File: config.mk
export PLATFORM = ihp-sg13g2
export DESIGN_NAME = spi_frame_ctrl
export DESIGN_NICKNAME = d
export VERILOG_FILES = /design/src/rtl/spi_calc_pkg.sv /design/src/rtl/spi_sync.sv /design/src/rtl/spi_frame_ctrl.sv
export SDC_FILE = /design/constraint.sdc
export NUM_CORES = 1
export LEC_CHECK = 0
export BUFFER_PORTS_ARGS = -buffer_cell sg13g2_buf_2
export CAP_MARGIN = 10
export CORE_MARGIN = 20
export CORE_UTILIZATION = 30
export CTS_CLUSTER_SIZE = 7
export DETAILED_ROUTE_END_ITERATION = 7
export PLACE_DENSITY_LB_ADDON = 0.25
export RECOVER_POWER = 100
export SKIP_CTS_REPAIR_TIMING = 1
export SYNTH_ARGS = -nofsm -noshare
export SYNTH_HDL_FRONTEND = slang
export SYNTH_SLANG_ARGS = --single-unit
File: constraint.sdc
create_clock -name clk -period 1.15 [get_ports clk]
set_clock_uncertainty 0.05 [all_clocks]
set_input_delay 0.0575 -clock clk [delete_from_list [all_inputs] [get_ports clk]]
set_output_delay 0.0575 -clock clk [all_outputs]
set_load 0.1 [all_outputs]
File: src/rtl/spi_calc_pkg.sv
// Shared constants and FSM state type for the SPI frame receiver.
package spi_calc_pkg;
   localparam int SPI_FRAME_BITS = 48;
   localparam int SPI_WORD_W     = 16;

   typedef enum logic [1:0] {
      IDLE  = 2'd0,
      SHIFT = 2'd1,
      CHECK = 2'd2,
      HOLD  = 2'd3
   } state_e;
endpackage

File: src/rtl/spi_sync.sv
// Multi-stage synchronizer for one asynchronous input, with level and edge pulses.
module spi_sync #(
   parameter int STAGES = 2
) (
   input  logic clk,
   input  logic rst_n,
   input  logic async_in,
   output logic level,
   output logic rise,
   output logic fall
);
   logic [STAGES-1:0] sync_q, sync_d;
   logic              prev_q, prev_d;

   always_comb begin
      sync_d = {sync_q[STAGES-2:0], async_in};
      prev_d = sync_q[STAGES-1];
   end

   always_ff @(posedge clk or negedge rst_n) begin
      if (!rst_n) begin
         sync_q <= '0;
         prev_q <= 1'b0;
      end else begin
         sync_q <= sync_d;
         prev_q <= prev_d;
      end
   end

   assign level = sync_q[STAGES-1];
   assign rise  = sync_q[STAGES-1] & ~prev_q;
   assign fall  = ~sync_q[STAGES-1] & prev_q;
endmodule

File: src/rtl/spi_frame_ctrl.sv
// SPI slave frame receiver: shifts a 3-operand frame and presents it with a valid/ready handshake.
// Optional err_cnt output is enabled by defining SPI_FRAME_ERR_CNT_EN.
module spi_frame_ctrl
   import spi_calc_pkg::*;
#(
   parameter int FRAME_BITS  = SPI_FRAME_BITS,
   parameter int WORD_W      = SPI_WORD_W,
   parameter int SYNC_STAGES = 2
) (
   input  logic              clk,
   input  logic              rst_n,
   input  logic              master_clk,
   input  logic              master_chip_select,
   input  logic              master_data,
   output logic [WORD_W-1:0] op_a,
   output logic [WORD_W-1:0] op_b,
   output logic [WORD_W-1:0] op_c,
   output logic              op_valid,
   input  logic              op_ready,
   output logic              frame_err,
   output logic              busy
`ifdef SPI_FRAME_ERR_CNT_EN
   ,
   output logic [7:0]        err_cnt
`endif
);
   localparam int CNT_W = $clog2(FRAME_BITS + 2);
   localparam logic [CNT_W-1:0] CNT_FULL = CNT_W'(FRAME_BITS);
   localparam logic [CNT_W-1:0] CNT_MAX  = '1;

   logic mclk_lvl_unused, mclk_rise, mclk_fall_unused;
   logic cs_lvl_unused, cs_rise, cs_fall;
   logic data_lvl, data_rise_unused, data_fall_unused;

   spi_sync #(.STAGES(SYNC_STAGES)) u_sync_mclk (
      .clk(clk), .rst_n(rst_n), .async_in(master_clk),
      .level(mclk_lvl_unused), .rise(mclk_rise), .fall(mclk_fall_unused));
   spi_sync #(.STAGES(SYNC_STAGES)) u_sync_cs (
      .clk(clk), .rst_n(rst_n), .async_in(master_chip_select),
      .level(cs_lvl_unused), .rise(cs_rise), .fall(cs_fall));
   spi_sync #(.STAGES(SYNC_STAGES)) u_sync_data (
      .clk(clk), .rst_n(rst_n), .async_in(master_data),
      .level(data_lvl), .rise(data_rise_unused), .fall(data_fall_unused));

   state_e                state_q, state_d;
   logic [FRAME_BITS-1:0] sr_q, sr_d;
   logic [CNT_W-1:0]      cnt_q, cnt_d;
   logic [WORD_W-1:0]     op_a_q, op_a_d, op_b_q, op_b_d, op_c_q, op_c_d;
   logic                  op_valid_q, op_valid_d;
   logic                  frame_err_q, frame_err_d;

   always_comb begin
      state_d     = state_q;
      sr_d        = sr_q;
      cnt_d       = cnt_q;
      op_a_d      = op_a_q;
      op_b_d      = op_b_q;
      op_c_d      = op_c_q;
      op_valid_d  = op_valid_q;
      frame_err_d = 1'b0;
      case (state_q)
         IDLE: begin
            if (cs_rise) begin
               state_d = SHIFT;
               sr_d    = '0;
               cnt_d   = '0;
            end
         end
         SHIFT: begin
            if (mclk_rise) begin
               sr_d = {sr_q[FRAME_BITS-2:0], data_lvl};
               if (cnt_q != CNT_MAX) cnt_d = cnt_q + 1'b1;
            end
            if (cs_fall) state_d = CHECK;
         end
         CHECK: begin
            if (cnt_q == CNT_FULL) begin
               op_a_d     = sr_q[3*WORD_W-1 -: WORD_W];
               op_b_d     = sr_q[2*WORD_W-1 -: WORD_W];
               op_c_d     = sr_q[WORD_W-1:0];
               op_valid_d = 1'b1;
               state_d    = HOLD;
            end else begin
               frame_err_d = 1'b1;
               state_d     = IDLE;
            end
         end
         HOLD: begin
            // A frame started while results are pending is dropped, not shifted.
            if (cs_rise) frame_err_d = 1'b1;
            if (op_valid_q && op_ready) begin
               op_valid_d = 1'b0;
               state_d    = IDLE;
            end
         end
         default: state_d = IDLE;
      endcase
   end

   always_ff @(posedge clk or negedge rst_n) begin
      if (!rst_n) begin
         state_q     <= IDLE;
         sr_q        <= '0;
         cnt_q       <= '0;
         op_a_q      <= '0;
         op_b_q      <= '0;
         op_c_q      <= '0;
         op_valid_q  <= 1'b0;
         frame_err_q <= 1'b0;
      end else begin
         state_q     <= state_d;
         sr_q        <= sr_d;
         cnt_q       <= cnt_d;
         op_a_q      <= op_a_d;
         op_b_q      <= op_b_d;
         op_c_q      <= op_c_d;
         op_valid_q  <= op_valid_d;
         frame_err_q <= frame_err_d;
      end
   end

   assign op_a      = op_a_q;
   assign op_b      = op_b_q;
   assign op_c      = op_c_q;
   assign op_valid  = op_valid_q;
   assign frame_err = frame_err_q;
   assign busy      = (state_q == SHIFT);

`ifdef SPI_FRAME_ERR_CNT_EN
   logic [7:0] err_cnt_q, err_cnt_d;

   // A handshake clears the count even if an error pulse lands on the same cycle.
   always_comb begin
      err_cnt_d = err_cnt_q;
      if (op_valid_q && op_ready)
         err_cnt_d = '0;
      else if (frame_err_q && (err_cnt_q != 8'hFF))
         err_cnt_d = err_cnt_q + 8'd1;
   end

   always_ff @(posedge clk or negedge rst_n) begin
      if (!rst_n) err_cnt_q <= '0;
      else        err_cnt_q <= err_cnt_d;
   end

   assign err_cnt = err_cnt_q;
`endif
endmodule

==> impl_metrics.ini, run 1 <==
[critical_path]
worstPathArrival_ps = 1370
crit_type = reg -> reg
slowest_stage = dfrbpq_2
endpoint_kind = register
start_kind = register
critical_path_buf_inv_count = 2
path_depth = 6
rr_worst_depth = 6
critical-path-max-stage-delay_ps = 180
cp_data_required_time_ps = 1350
crit_chain = nor4_2 > nand3_1 > nand2b_2 > buf_8 > buf_2 > mux2_1
cp_top_family = simple AND/OR/NAND/NOR gates
worstPathMaxFanout = 8

[worst_hold_path]
holdPathStages = 2
hold_path_class = in -> reg

[placement]
dp_cells = 434
port_buffers = 56
gp_congestion = 0.4923
hpwl_mm = 9.685

[logic_synthesis]
yosys_warnings = 1
synthTopCellsByCount = dfrbpq_1 (114), inv_1 (54), a22oi_1 (52)
synth.area.top_cells = dfrbpq_1 (70%), mux2_1 (11%), a22oi_1 (7.0%), inv_1 (3.7%), buf_2 (1.5%)
synth_top_area_cell = dfrbpq_1
yosysSeqAreaShare_pct = 69.75
synthesis.area_um2 = 8009
synth.distinct_cells = 22
syn_nets = 340
ys.flop_type = dfrbpq_1
yosys.area.top_type_share_pct = 69.75
yosysMostFrequentCell = dfrbpq_1
synth_cells = 334
avgSynthCellArea_um2 = 23.98
synth_seq_cells = 114

[floorplanning]
die_area_um2 = 41370
dieHeight_um = 203.4
io_pins = 57
start_util_pct = 30.91
die_x_um = 203.4
coreArea_um2 = 25910
n_tap_cell = 0
fp-row-count = 42

[layout]
drive_above_1_share_pct = 25.44
num-fill-cells = 1554
fin_cells = 515
area_delta_synth_final_pct = 34.84
antenna_cells = 0
nets = 509

[clock_tree]
cts-root-buf = buf_8
h-tree-depth = 5
cts_max_path_buffers = 3
cts_tree = done
cts.sinks = 114
path_clk_slew_ps = 20
clock_latency_ps = 370
cts_buffers = 49

[sta]
timing.final.crit_share_pct = 102.0
worst_slew_pin_slew_ps = 236.4
finalSetupViolCount = 27
fin_crit_ps = 1173
rsz0062_at_grt = yes
hold_viol_final = 0
finalMaxSlewViolations = 0
max_slew_margin_pct = 90.57
fmax_ghz = 0.8526
setup_ws_ps = -22.92
setup_tns_ps = -222.3
drv_fanout = 1

[grt]
grt_pass1_wl_mm = 21.34
antenna_found_initial = 0
gr-total-overflow = 0
track_usage_pct = 4.582
grt_pass1_vias = 3247
grt_max_degree = 17

[routing]
vias_per_cell = 5.761
antenna_left = 0
routed_wl_mm = 13.66
route.vias.total = 2967
first_pass_iters = 4
wl_per_cell_um = 26.53
drtIter0Drc = 85
drc_errors = 0

[power]
cellLeakagePower_uw = 1.028
ir_worst_vdd_uv = 26560
powerDensity_nw_per_um2 = 1108

[run]
max_cap_violations = 0

[outcome]
violations = fanout limit, setup timing
outcome = finished, violations left
==> sequential cells by signal (all words and copies together) (netlist names) <==
signal	cells
cnt_q	6
sr_q	48
op_b	16
u_sync_mclk.prev_q	1
op_c	16
state_q	2
u_sync_data.sync_q	2
u_sync_cs.prev_q	1
u_sync_mclk.sync_q	2
u_sync_cs.sync_q	2
op_valid	1
frame_err	1
op_a	16
==> layout by cell type (no fill, tap or decap) <==
cell	n
a21o_1	1
a21oi_1	7
a22oi_1	52
and2_1	2
and2_2	1
and3_1	1
buf_1	58
buf_16	20
buf_2	58
buf_4	6
buf_8	39
dfrbpq_1	111
dfrbpq_2	3
dlygate4sd3_1	5
inv_1	68
mux2_1	49
nand2_1	5
nand2b_1	1
nand2b_2	1
nand3_1	5
nand3b_1	1
nand4_1	2
nor2_1	4
nor2_2	1
nor2b_1	4
nor2b_2	1
nor4_2	1
o21ai_1	8
==> area by class of cell <==
type                            instances  area (µm²)  area share (%)
Inverter                               54       293.9           2.722
Clock buffer                           49        1504           13.93
Sequential cell                       114        5590           51.76
Multi-Input combinational cell        147        1896           17.56
Timing Repair Buffer                  137        1439           13.32
Clock inverter                         14       76.20          0.7056
==> where the power goes <==
| group | switching (µW) | internal, µW |
|---|---|---|
| Combinational | 410 | 246 |
| Clock | 1570 | 4150 |
| Sequential | 53.8 | 5530 |
| Total | 2030 | 9930 |
==> per-layer routing <==
| layer | vias to the layer above | GRT usage [%] | wire length (µm) |
|---|---|---|---|
| Metal5 | - | 0 | 0 |
| Metal4 | 0 | 0 | 53 |
| Metal3 | 18 | 8.063 | 6675 |
| Metal2 | 1347 | 10.51 | 6932 |
| Metal1 | 1602 | - | - |
==> stage by stage <==
step / power (µW) / hold slack [ps] / instance area (µm²) / util (%) / setup slack [ps]
after floorplan: 6001 / 39.73 / 8076 / - / -189.7
after global placement: 6227 / 99.60 / 8881 / 34.28 / 2.993
after detailed placement: 6236 / 98.44 / 8881 / 34.28 / -16.51
after CTS: 11980 / -288.3 / 10460 / 40.38 / -43.05
after global routing: 12330 / 55.40 / 10800 / 41.68 / -96.56
final: 11960 / 102.0 / 10800 / 41.68 / -22.92
==> logic make-up after synthesis <==
kind of cell,after synthesis,synth area share [%]
AOI/OAI and AO/OA,68,8.904
buffers and inverters,73,6.730
DFF,114,69.75
and+or+nand+nor,30,3.512
muxes,49,11.10
==> path summary, 6_finish.rpt <==
kind,start,end,slack [ps]
worst max-delay path,cnt_q[3],op_a[8],-20
min in group asynchronous,rst_n,sr_q[7],450
worst min register to register,u_sync_mclk.sync_q[0],u_sync_mclk.sync_q[1],140
worst min-delay path,master_data,u_sync_data.sync_q[0],100
worst max register to register,cnt_q[3],op_a[8],-20
max in group asynchronous,rst_n,op_b[13],210
Note: power is estimated with default switching activity, not from simulation.
==> inputs of run 2 (changes only) <==
- ABC_AREA: default -> 1
==> run 2 against run 1 <==
Against the previous run:
- largest power group unchanged
- critical path depth up 1
- synthesized area is 3.4% higher
- final area is 1.9% higher
- the flow finishes with violations (fanout limit)
- wire length increased by 9.6%
- combinational power up 47%
- count of clock-buffer cells in the layout did not move
- critical endpoint is now op_a[1]
- die area is 2.7% higher
- synthesized cell count up 34%
- power is 4.2% higher
==> impl_metrics.ini, run 2 <==
[outcome]
outcome = finished, violations left
violations = fanout limit

[sta]
worst_slew_pin_slew_ps = 239.6
drv_fanout = 1
fin_crit_ps = 1089
timing.final.crit_share_pct = 94.66
finalMaxSlewViolations = 0
max_slew_margin_pct = 90.45
setup_tns_ps = 0
hold_viol_final = 0
finalSetupViolCount = 0
setup_ws_ps = 61.43
fmax_ghz = 0.9186
rsz0062_at_grt = yes

[routing]
drc_errors = 0
route.vias.total = 3395
antenna_left = 0
first_pass_iters = 4
drtIter0Drc = 152
routed_wl_mm = 14.98
vias_per_cell = 5.476
wl_per_cell_um = 24.15

[logic_synthesis]
synth.distinct_cells = 19
yosysMostFrequentCell = nand2_1
yosys.area.top_type_share_pct = 67.46
synthTopCellsByCount = nand2_1 (119), dfrbpq_1 (114), o21ai_1 (100)
synthesis.area_um2 = 8279
synth_cells = 448
synth.area.top_cells = dfrbpq_1 (67%), o21ai_1 (11%), nand2_1 (10%), inv_1 (3.6%), buf_2 (1.5%)
synth-compound-area-share_pct = 11.53
yosys_warnings = 1
synthXorXnorAreaFrac_pct = 0
synth_comb_area_leader = simple AND/OR/NAND/NOR gates
synth_top_area_cell = dfrbpq_1
synth_seq_cells = 114
synthMuxAreaShare_pct = 0
syn_nets = 454
ys.flop_type = dfrbpq_1
synth-simple-area-share_pct = 13.92
yosysSeqAreaShare_pct = 67.46
avgSynthCellArea_um2 = 18.48

[grt]
grt_pass1_wl_mm = 23.66
antenna_found_initial = 0
track_usage_pct = 4.966
grt_max_degree = 17
gr-total-overflow = 0
grt_pass1_vias = 3623

[run]
max_cap_violations = 0

[floorplanning]
dieHeight_um = 206.1
die_area_um2 = 42490
io_pins = 57
fp-row-count = 43
n_tap_cell = 0
start_util_pct = 30.76
coreArea_um2 = 26920
die_x_um = 206.1

[critical_path]
crit_start = cnt_q[5]
worstPathArrival_ps = 1270
r2r_start = cnt_q[5]
slowest_stage = nand2b_2
crit_chain = nand2_2 > inv_2 > nand3_1 > nand2b_2 > buf_8 > buf_2 > o21ai_1
cp_data_required_time_ps = 1330
endpoint_kind = register
cp_top_family = simple AND/OR/NAND/NOR gates
critical-path-max-stage-delay_ps = 200
critical_path_buf_inv_count = 3
worstPathMaxFanout = 8
start_kind = register
crit_type = reg -> reg

[clock_tree]
cts_buffers = 49
h-tree-depth = 5
clock_latency_ps = 370
cts.sinks = 114
cts_tree = done
cts-root-buf = buf_8
path_clk_slew_ps = 20
cts_max_path_buffers = 3

[layout]
largest_reg_flops = 48
num-fill-cells = 1661
antenna_cells = 0
nets = 614
drive_above_1_share_pct = 25.00
fin_cells = 620
top_register = sr_q
final_cell_mix = nand2_1 (111), dfrbpq_1 (109), o21ai_1 (100), inv_1 (68), buf_2 (64)
final_common_cell = nand2_1
area_delta_synth_final_pct = 32.96

[placement]
port_buffers = 56
dp_cells = 545
gp_congestion = 0.4954
hpwl_mm = 10.59
place_ws_ps = -0.5692

[power]
ir_worst_vdd_uv = 16820
cellLeakagePower_uw = 1.068
powerDensity_nw_per_um2 = 1132

[worst_hold_path]
hold_start = master_data
hold_path_class = in -> reg
## run 2: logic make-up (layout without fill, tap and decap cells)
family / count (synthesis) / count (layout)
AO/OA/AOI/OAI: 105 / 105
buffers and inverters: 78 / 250
AND/OR/NAND/NOR: 151 / 151
flip-flops: 114 / 114
## run 2: final cells by class
type | instances | area (µm²) | area share, %
flip-flops and latches | 114 | 5594 | 50.82
multi-input cells | 256 | 2150 | 19.53
repair buffers | 130 | 1368 | 12.43
clock buffers | 49 | 1504 | 13.66
clock inverters | 14 | 76.20 | 0.6923
inverters | 57 | 315.7 | 2.868
## run 2: where the power goes
group / internal, µW / switching (µW) / total [µW]
sequential: 5630 / 99.4 / 5730
clock: 4150 / 1620 / 5770
combinational: 341 / 625 / 966
## run 2: path summary, 6_finish.rpt
check,end,slack (ps),cells past startpoint
max,op_a[1],60,7
min,u_sync_data.sync_q[0],100,2
max reg2reg,op_a[1],60,7
min reg2reg,u_sync_mclk.sync_q[1],140,0
max in group asynchronous,op_c[2],160,4
min in group asynchronous,op_b[7],370,2
## run 2: through the flow
step                util (%)  hold WS (ps)  cell area [µm²]  power (µW)
floorplan                  -         39.73             8352        6378
global placement       34.09         99.88             9175        6670
detailed placement     34.09         98.67             9175        6689
CTS                    39.96        -290.1            10760       12500
global route           40.90         79.84            11010       12870
finish                 40.90         104.0            11010       12460
## run 2: per-layer routing
layer,GRT usage [%],vias up,wire length (µm)
Metal2,12.02,1515,8056
Metal4,0,0,52
Metal3,8.250,12,6867
Metal1,-,1868,-
Metal5,0,-,0
